**config.mk**
```make
export PLATFORM = asap7
export DESIGN_NAME = sat_counter
export DESIGN_NICKNAME = d
export VERILOG_FILES = /design/src/rtl/cnt_chk_pkg.sv /design/src/rtl/sat_counter.sv
export SDC_FILE = /design/constraint.sdc
export NUM_CORES = 1
export LEC_CHECK = 0
export BUFFER_PORTS_ARGS = -buffer_cell BUFx2_ASAP7_75t_R
export CORE_ASPECT_RATIO = 0.7
export CORE_MARGIN = 1.5
export CORE_UTILIZATION = 40
export CORNER = BC
export DETAILED_ROUTE_END_ITERATION = 12
export SYNTH_ARGS = -nofsm -noshare
export SYNTH_HDL_FRONTEND = slang
export SYNTH_SLANG_ARGS = --single-unit
```
**constraint.sdc**
```tcl
# times in ps, capacitances in fF
create_clock -name clk -period 385 [get_ports clk]
set_input_delay 19.25 -clock clk [delete_from_list [all_inputs] [get_ports clk]]
set_output_delay 19.25 -clock clk [all_outputs]
set_load 10 [all_outputs]
```
**src/rtl/cnt_chk_pkg.sv**
```systemverilog
// cnt_chk_pkg: shared state encoding, default parameters and saturation helper for count_seq_checker
package cnt_chk_pkg;

   typedef enum logic [1:0] {
      IDLE = 2'd0,
      ACQ  = 2'd1,
      LOCK = 2'd2
   } state_t;

   localparam int unsigned DEF_N        = 4;
   localparam int unsigned DEF_LOCK_CNT = 3;
   localparam int unsigned DEF_STAT_W   = 16;

   function automatic logic [31:0] sat_max(input int unsigned w);
      return (w >= 32) ? 32'hFFFF_FFFF : (32'd1 << w) - 32'd1;
   endfunction

endpackage

```
**src/rtl/sat_counter.sv**
```systemverilog
// sat_counter: W-bit up-counter that sticks at its maximum value until reset
module sat_counter
   import cnt_chk_pkg::*;
#(
   parameter int unsigned W = DEF_STAT_W
) (
   input  logic         clk,
   input  logic         rst,
   input  logic         inc,
   output logic [W-1:0] q
);

   localparam logic [W-1:0] MAX = W'(sat_max(W));

   // count up on inc, never wrapping past MAX
   always_ff @(posedge clk or posedge rst)
      if (rst) q <= '0;
      else if (inc && q != MAX) q <= q + 1'b1;

endmodule

```
==> run metrics, run 1 <==
status finished, final reports clean; gr usage total 4.37%; cell mode on critical path OR4x2; Finish-stage setup viols 0; total congestion overflow 0; Hold Fails Final Rpt 0; clock latency on the worst-skew pair 33 ps; DR vias 912; CTS Buffer Depth 2; clk_skew 2.92 ps; sequential cell area fraction in the yosys report 45.6%; area delta synth->final 24.1%; crit-path max FO 5; Post-DP Area 16.1 sq um; cell area power density 22500 nW/um^2; slowest CP cell DFFASRHQNx1; Switching Power 181 uW; internal power 190 uW; Synth Cell Area 13.3 sq um; io pins 19; Comb pwr share 55.8%; DRT Pass-1 Iters 2; commonest cells after routing, fill and taps aside BUFx2 (21), INVx1 (19), DFFASRHQNx1 (16), TIEHIx1 (16), XNOR2x2 (9); hold buffer count at cts 0; largest net degree at the start of global routing 17; FMAX 5400 MHz; antenna viol nets, final 0; Starting Density 42.2%; CTS-repair resized insts 0; worst hold path class in -> async; CTS tree done; Final period util 48.1%; n_diodes 0; fraction of layout instances using a drive strength above 1 37.8%; Seq pwr share 32.6%; Sum Neg Setup Slack 0 ps; Iteration-0 DRC Markers 44; CP peak stage delay 55 ps; Sw Ratio 48.7%; post-layout util 52.4%; max reg flops 16; Clk network pwr share 11.6%; R2R Setup Slk 200 ps; vias in the first global route 874; crit path kind reg -> reg; registers with the most flip-flops q: 16 flops; hold slack 5.12 ps; CP endpoint kind register; final slew viol count 0; Fillers 185; worst-margin pin slew 98.4 ps; Die Ht 7.82 um; Routed wire per std cell 1.56 um; Synth Register Bits 16; via-per-instance ratio 5.66; total CTS buffers 3; Core Region 31.5 sq um; critical path launch point type register; Die Area 77.4 sq um; Die X 9.89 um; Worst slew margin 69.2%; Site Rows 17; Clock transition at path regs 22 ps; GPL Wtd Cong 0.482; number of max-cap violations 0; critical path arrival 207 ps; PortBufs 18; post-route cell area 16.5 sq um; Setup Buffers After CTS 0; cells along the critical path OR4x2 -> OR4x2 -> AND3x1 -> XNOR2x2; Syn Inst Count 91; # nets final 131; wirelength, routed 251 um; post-DP HPWL 201 um; Worst Path Required 406 ps; fin crit period 185 ps; yosys warns 1; Peak VDD IR 3.01 mV; first-pass GRT wire length 418 um; RSZ-0062 raised after global routing false; CTS Sinks 16; Largest Register q; commonest non-fill, non-tap cell in the layout BUFx2; htree depth 1; Mean Syn Cell Area 0.146 sq um; Remaining DRCs 0; Unique masters post-synth 20; Leak 8.32 nW; root buf cell BUFx2
[routing by layer]
metal | wire (um) | global-route usage [%]
M6 | 0 | 0
M7 | 0 | 0
M2 | 96 | 9.48
M5 | 7 | 1.13
M3 | 118 | 8.14
M4 | 30 | 2.69
[power groups by stage]
stage          registers, mW  clock network, mW  logic [mW]
2_1_floorplan          0.118                  0       0.176
3_3_place_gp           0.121                  0       0.208
3_5_place_dp           0.123                  0       0.208
4_1_cts                0.121             0.0441       0.209
5_1_grt                0.123             0.0460       0.214
6_report               0.121             0.0431       0.207
[per-stage QoR]
stage / instances / total power [mW] / setup WS [ps]
2_1_floorplan: 106 / 0.294 / 210
3_3_place_gp: 157 / 0.329 / 206
3_5_place_dp: 157 / 0.331 / 202
4_1_cts: 161 / 0.374 / 200
5_1_grt: 161 / 0.383 / 197
6_report: 161 / 0.372 / 200
[synth_stat cells (all sizes together)]
cell type / number / area (sq um)
AND3: 4 / 0.350
OR4: 7 / 0.744
OA21: 4 / 0.408
DFFASRHQN: 16 / 6.07
NOR2: 5 / 0.437
AOI21: 1 / 0.117
OAI21: 1 / 0.117
NOR3: 1 / 0.160
OA211: 2 / 0.233
TIEHI: 1 / 0.0437
XNOR2: 12 / 1.97
INV: 19 / 0.831
OR5: 4 / 0.467
OR3: 7 / 0.656
BUF: 1 / 0.146
OR2: 6 / 0.554
[path summary, 6_finish.rpt]
path	start	end	depth (start not counted)
worst max-delay path	q[8]	q[4]	4
worst min register to register	q[15]	q[15]	1
worst max register to register	q[8]	q[4]	4
max in group asynchronous	rst	q[1]	2
min in group clk	inc	q[7]	3
worst min-delay path	rst	q[4]	2
[critical path: cells and delay by family, from the launching register on]
kind,cells,cell delay (ps)
xor+xnor,1,22
flops,1,55
simple gates,3,97
[cell type report]
cell class | count | area, sq um | share of cell area (%)
Clock buffer | 4 | 0.394 | 2.39
Inverter | 19 | 0.831 | 5.04
Multi-Input combinational cell | 54 | 6.21 | 37.6
Sequential cell | 16 | 6.07 | 36.7
Tap cell | 34 | 0.991 | 6.01
Tie cell | 16 | 0.700 | 4.24
Timing Repair Buffer | 18 | 1.31 | 7.95
[cell families after synthesis]
family                    share of synthesized area [%]
AOI/OAI and AO/OA                                  6.58
xor gates and xnor gates                           14.8
buffers and inverters                              7.35
DFF                                                45.6
other                                             0.329
and+or+nand+nor                                    25.3
No activity file was read; power rests on OpenSTA's default activity.
==> inputs of run 2 (changes only) <==
--- a/config.mk
+++ b/config.mk
@@ -5,6 +5,7 @@
 export SDC_FILE = /design/constraint.sdc
 export NUM_CORES = 1
 export LEC_CHECK = 0
+export ABC_AREA = 1
 export BUFFER_PORTS_ARGS = -buffer_cell BUFx2_ASAP7_75t_R
 export CORE_ASPECT_RATIO = 0.7
 export CORE_MARGIN = 1.5
==> constraint.sdc (replaced) <==
# times in ps, capacitances in fF
create_clock -name clk -period 150 [get_ports clk]
set_input_delay 7.5 -clock clk [delete_from_list [all_inputs] [get_ports clk]]
set_output_delay 7.5 -clock clk [all_outputs]
set_load 10 [all_outputs]
==> run 2 against run 1 <==
  * The flow now finishes with violations (setup timing)
  * Critical path depth up 3
  * Sequential share of layout area shrank 13 points
  * Count of clock-buffer cells in the layout unchanged
  * Setup slack worse by 220 ps
  * Global-route usage increased by 0.34 points
  * First-iteration DRC count decreased by 95%
  * Maximum frequency increased by 9.8%
  * Combinational power grew to 2.9 times the previous value
  * Final cell count increased by 48%
  * Synthesized cell count is 33% higher
  * Total power grew to 2.5 times the previous value
  * Non-clock buffer count increased by 43
==> run metrics, run 2 <==
status complete, but fails checks; violated checks setup timing; overall power 945 uW (+150%); io pins 19 (unchanged); GPL Wtd Cong 0.495 (+2.7%); htree depth 1 (unchanged); crit path kind reg -> reg; yosys warns 1 (unchanged); commonest cells after routing, fill and taps aside BUFx3 (36), NOR2x1 (17), DFFASRHQNx1 (16), TIEHIx1 (16); FMAX 5920 MHz (+9.8%); via-per-instance ratio 5.07 (-10%); root buf cell BUFx2; final slew viol count 0 (unchanged); commonest non-fill, non-tap cell in the layout BUFx3; Final period util 113% (+64 points); crit path capture q[11]; CTS Buffer Depth 2 (unchanged); critical path arrival 190 ps (-17 ps); total CTS buffers 3 (unchanged); worst hold path class in -> async; Die X 10.6 um (+6.9%); sequential cell area fraction in the yosys report 37.8% (-7.8 points); cell area power density 37700 nW/um^2 (+67%); Die Ht 8.30 um (+6.1%); Switching Power 438 uW (+140%); Remaining DRCs 0 (unchanged); Site Rows 19 (+2); Syn Inst Count 121 (+33%); Finish-stage setup viols 16 (+16); main area contributors after synthesis DFFASRHQNx1 (38%), XOR2x2 (12%), NOR2x1 (11%), NAND2x1 (11%), INVx1 (5.4%); clk_skew 2.68 ps (-0.239 ps); # nets final 205 (+56%); Post-DP Area 22.5 sq um (+40%); clock latency on the worst-skew pair 33 ps (about the same); R2R Path Start q[0]; RSZ-0062 raised after global routing true; Hold Fails Final Rpt 0 (unchanged); Leak 17.0 nW (+100%); area delta synth->final 56.2%; Core Region 38.5 sq um (+22%); CP endpoint kind register; Worst R2R Path Depth 7 (+3); Starting Density 41.7% (-0.55 points); fin crit period 169 ps (-16.5 ps); worst-margin pin slew 104 ps (+5.12 ps); PortBufs 18 (unchanged); Synth Cell Area 16.1 sq um (+21%); post-route cell area 25.1 sq um (+52%); Die Area 87.7 sq um (+13%); Iteration-0 DRC Markers 2 (-95%); GR peak layer M2; placed cell count 225 (+43%); Worst slew margin 67.6% (-1.6 points); M4 Track Usage GR 2.17% (-0.53 points); CTS tree done; Peak VDD IR 11.3 mV (+280%); Worst Path Required 171 ps (-235 ps); n_diodes 0 (unchanged); M3 WL post-DR 150 um (+27%); largest net degree at the start of global routing 17 (unchanged); wirelength, routed 315 um (+25%); Seq pwr share 24.3% (-8.3 points); fin cells 239 (+48%); Largest Register q; post-DP HPWL 252 um (+25%); Unique masters post-synth 16 (-20%); vias in the first global route 1223 (+40%); registers with the most flip-flops q: 16 flops; R2R Setup Slk -19 ps (-219 ps); fraction of registers with async set/reset 100% (unchanged); M4 wire length 27 um (-10%); CP startpoint q[0]; GRT M2 Usage 10.3% (+0.84 points); M2 wire length 129 um (+34%); Clk network pwr share 11.8% (+0.2 points); DRT Pass-1 Iters 2 (unchanged); gr usage total 4.71% (+0.34 points); total congestion overflow 0 (unchanged); Clock transition at path regs 22 ps (about the same); ys flop type DFFASRHQNx1; internal power 507 uW (+170%); fraction of layout instances using a drive strength above 1 53.7% (+16 points); final setup margin -18.8 ps (-219 ps); DR vias 1212 (+33%); DP Worst Slack -17.7 ps (-220 ps); Synth area leader DFFASRHQNx1; critical path launch point type register; crit-path max FO 4 (-1); CTS Sinks 16 (unchanged); Fillers 230 (+24%); number of max-cap violations 0 (unchanged); Yosys top cell area share 37.8% (-7.8 points); Routed wire per std cell 1.32 um (-15%); Comb pwr share 63.8% (+8.0 points); first-pass GRT wire length 533 um (+28%); max reg flops 16 (unchanged); Synth Register Bits 16 (unchanged); Mean Syn Cell Area 0.133 sq um (-9.2%); M3 usage 9.60% (+1.5 points); synth cell count leaders NOR2x1 (21), INVx1 (20), NAND2x1 (20); antenna viol nets, final 0 (unchanged); most frequent cell after synthesis NOR2x1; RR Endpoint q[11]; Sw Ratio 46.3% (-2.4 points)
## run 2: changes by cell type in the layout (fill, tap and decap cells not counted), moves of 8 or more
cell     delta
NAND2x2    +12
NOR2x2      +8
BUFx3      +36
BUFx6f     +13
XNOR2x2     -9
NOR2x1     +12
XOR2x2     +12
NAND2x1    +12
## run 2: worst min path at each step
stage	end	slack, ps	depth (start not counted)
2_1_floorplan	q[0]	15	1
3_3_place_gp	q[3]	33	2
3_5_place_dp	q[3]	35	2
4_1_cts	q[7]	6	4
5_1_grt	q[7]	7	4
6_report	q[2]	7	3
## run 2: logic make-up after synthesis
kind of cell / count (synthesis) / synth area share [%]
compound gates: 12 / 8.54
xor+xnor: 12 / 12.0
flops: 16 / 37.8
buf+inv: 22 / 6.45
other cells: 1 / 0.272
simple gates: 58 / 35.0
## run 2: stage by stage
stage | hold slack [ps] | TNS, ps | util [%]
floorplan | 14.5 | -403 | -
detailed placement | 34.5 | -176 | 58.5
CTS | 6.40 | -222 | 63.4
global route | 7.10 | -270 | 65.1
global placement | 33.3 | -174 | 58.5
finish | 6.92 | -212 | 65.1
## run 2: critical path, stage by stage, from the launching register on
cell and delay, ps:
DFFASRHQNx1 51, NOR2x2 15, NAND2x2 15, NOR2x2 13, NAND2x2 15, BUFx6f 17
NAND2x2 6, XOR2x2 23
## run 2: layer usage
metal,vias up,part of all wire (%)
M1,500,-
M2,650,41
M3,50,48
M4,12,8.6
M5,0,2.5
M6,0,0
M7,-,0
## run 2: layout make-up
| type | count | area (sq um) | share of cell area [%] |
|---|---|---|---|
| multi-input cells | 82 | 9.74 | 38.8 |
| flip-flops and latches | 16 | 6.07 | 24.2 |
| repair buffers | 61 | 5.92 | 23.6 |
| inverters | 22 | 1.15 | 4.59 |
| well taps | 38 | 1.11 | 4.42 |
| tie cells | 16 | 0.700 | 2.79 |
| clock buffers | 4 | 0.394 | 1.57 |
## run 2: power by group through the flow
| stage | Combinational (mW) | Clock [mW] | Sequential, mW |
|---|---|---|---|
| after global routing | 0.623 | 0.119 | 0.233 |
| after global placement | 0.545 | 0 | 0.234 |
| final | 0.603 | 0.112 | 0.230 |
| after detailed placement | 0.546 | 0 | 0.235 |
| after CTS | 0.575 | 0.114 | 0.230 |
| after floorplan | 0.360 | 0 | 0.254 |
## run 2: timing repair
| action | 4_1_cts | 5_1_grt |
|---|---|---|
| hold buffers | 1 | 0 |
| resized for setup | 21 | 12 |
| pin swaps | 20 | 19 |
| setup buffers | 6 | 3 |
| endpoints found under the hold margin | 16 | 0 |
| gates cloned | 0 | 0 |
| endpoints found under the setup margin | 19 | 22 |
==> inputs of run 3 (changes only) <==
--- a/config.mk
+++ b/config.mk
@@ -6,12 +6,13 @@
 export NUM_CORES = 1
 export LEC_CHECK = 0
 export ABC_AREA = 1
-export BUFFER_PORTS_ARGS = -buffer_cell BUFx2_ASAP7_75t_R
 export CORE_ASPECT_RATIO = 0.7
 export CORE_MARGIN = 1.5
 export CORE_UTILIZATION = 40
 export CORNER = BC
 export DETAILED_ROUTE_END_ITERATION = 12
+export DONT_BUFFER_PORTS = 1
+export SETUP_SLACK_MARGIN = 15.0
 export SYNTH_ARGS = -nofsm -noshare
 export SYNTH_HDL_FRONTEND = slang
 export SYNTH_SLANG_ARGS = --single-unit
==> run 3 against run 2 <==
  * The flow still finishes with violations (setup timing)
  * Register-to-register slack better by 2 ps
  * Global-route usage is essentially flat
  * Largest power group unchanged
  * Sequential share of layout area hardly changed
  * Utilization fell by 0.076 points
  * Via count fell by 1.5%
  * Critical endpoint unchanged
  * Count of clock-buffer cells in the layout decreased by 1
  * Maximum frequency grew 0.93%
  * Highest routed layer unchanged
  * Clock skew shrank 0.21 ps
==> run metrics, run 3 (synthesis gave the netlist of run 2 again) <==
Site Rows 19 (unchanged); fraction of layout instances using a drive strength above 1 56.3% (+2.6 points); Peak VDD IR 12.7 mV (+12%); number of max-cap violations 0 (unchanged); PortBufs 0 (-18); total congestion overflow 0 (unchanged); post-route cell area 25.0 sq um (-0.12%); Starting Density 41.7% (unchanged); gr usage total 4.67% (-0.041 points); M3 WL post-DR 164 um (+9.3%); CTS Sinks 16 (unchanged); clk_skew 2.47 ps (-0.206 ps); RSZ-0062 raised after global routing true; area delta synth->final 56.0%; fin cells 235 (-1.7%); CP endpoint kind register; Core Region 38.5 sq um (unchanged); crit-path max FO 3 (-1); GPL Wtd Cong 0.487 (-1.7%); final slew viol count 0 (unchanged); Finish-stage setup viols 16 (unchanged); FMAX 5980 MHz (+0.93%); placed cell count 216 (-4.0%); commonest cells after routing, fill and taps aside BUFx3 (38), NOR2x1 (17), DFFASRHQNx1 (16), TIEHIx1 (16), NAND2x1 (15); M4 wire length 28 um (+3.7%); antenna viol nets, final 0 (unchanged); io pins 19 (unchanged); Remaining DRCs 0 (unchanged); critical path arrival 187 ps (-3 ps); Die X 10.6 um (unchanged); Worst Path Required 170 ps (about the same); post-DP HPWL 253 um (+0.36%); Largest Register q; # nets final 202 (-1.5%); M2 wire length 121 um (-6.2%); fin crit period 167 ps (-1.56 ps); Final period util 112% (-1.0 points); htree depth 1 (unchanged); via-per-instance ratio 5.08 (+0.19%); Sum Neg Setup Slack -194 ps (+18.2 ps); critical path launch point type register; Die Area 87.7 sq um (unchanged); final setup margin -17.3 ps (+1.56 ps); root buf cell BUFx2; Fillers 218 (-5.2%); Routed wire per std cell 1.38 um (+4.9%); CTS Buffer Depth 2 (unchanged); Worst slew margin 81.6% (+14 points); Leak 16.8 nW (-1.3%); Die Ht 8.30 um (unchanged); vias in the first global route 1176 (-3.8%); worst-margin pin slew 58.8 ps (-44.7 ps); worst hold path class in -> async; n_diodes 0 (unchanged); status complete, but fails checks; commonest non-fill, non-tap cell in the layout BUFx3; registers with the most flip-flops q: 16 flops; DRT Pass-1 Iters 2 (unchanged); total CTS buffers 3 (unchanged); DR vias 1194 (-1.5%); Post-DP Area 21.9 sq um (-2.8%); first-pass GRT wire length 514 um (-3.6%); clock latency on the worst-skew pair 33 ps (about the same); CTS tree done; violated checks setup timing; top sig layer M5; Hold Fails Final Rpt 0 (unchanged); crit path kind reg -> reg; Clock transition at path regs 21 ps (about the same); cell area power density 38100 nW/um^2 (+1.1%); largest net degree at the start of global routing 17 (unchanged); Iteration-0 DRC Markers 5 (+3); wirelength, routed 325 um (+3.2%); post-layout util 65.1% (-0.076 points); max reg flops 16 (unchanged)
[run 3: layout make-up]
cell class                 instances  area (sq um)  share of cell area [%]
tie                               16         0.700                    2.79
tap                               38          1.11                    4.42
sequential                        16          6.07                    24.2
inverter                          22          1.41                    5.65
multi-input combinational         82          9.62                    38.4
timing repair buffer              58          5.92                    23.6
clock buffer                       3         0.219                   0.873
[run 3: worst max-delay path, cell delays in order, from the launching register on]
cell	delay, ps
DFFASRHQNx1	47
NOR2x1	17
NAND2x2	16
BUFx6f	17
NOR2x2	7
AND2x2	16
NAND2x1	8
XOR2x2	25
[run 3: layer usage]
layer  vias to the layer above  GRT usage (%)
M4                          12           2.49
M7                           -              0
M2                         644           9.17
M3                          45           9.86
M1                         493              -
M5                           0           1.17
M6                           0              0
[run 3: worst paths after layout]
path | startpoint | end | slack [ps] | depth (start not counted)
hold reg to reg | q[1] | q[1] | 58 | 2
max in group asynchronous | rst | q[12] | 127 | 4
hold / removal | rst | q[2] | 5 | 4
setup reg to reg | q[3] | q[11] | -17 | 7
min in group clk | inc | q[7] | 5 | 4
setup / recovery | q[3] | q[11] | -17 | 7
[run 3: report_power, final]
group	switching, mW	total, mW	internal (mW)
combinational	0.366	0.645	0.279
sequential	0.0402	0.231	0.191
clock	0.0508	0.0782	0.0274
total	0.457	0.954	0.497
[run 3: stage by stage]
stage          total power [mW]  setup slack [ps]  hold WS [ps]
2_1_floorplan             0.614             -36.6          14.5
3_3_place_gp              0.755             -17.7          21.5
3_5_place_dp              0.759             -20.4          21.5
4_1_cts                   0.905             -16.9         -12.9
5_1_grt                   0.980             -22.6          5.91
6_report                  0.954             -17.3          5.25
[run 3: what timing repair did]
item / in CTS / in global routing
hold buffers: 4 / 2
resized for setup: 34 / 20
pin swaps: 6 / 6
endpoints found under the hold margin: 20 / 2
cloned: 0 / 0
endpoints found under the setup margin: 30 / 29
setup buffers: 5 / 5
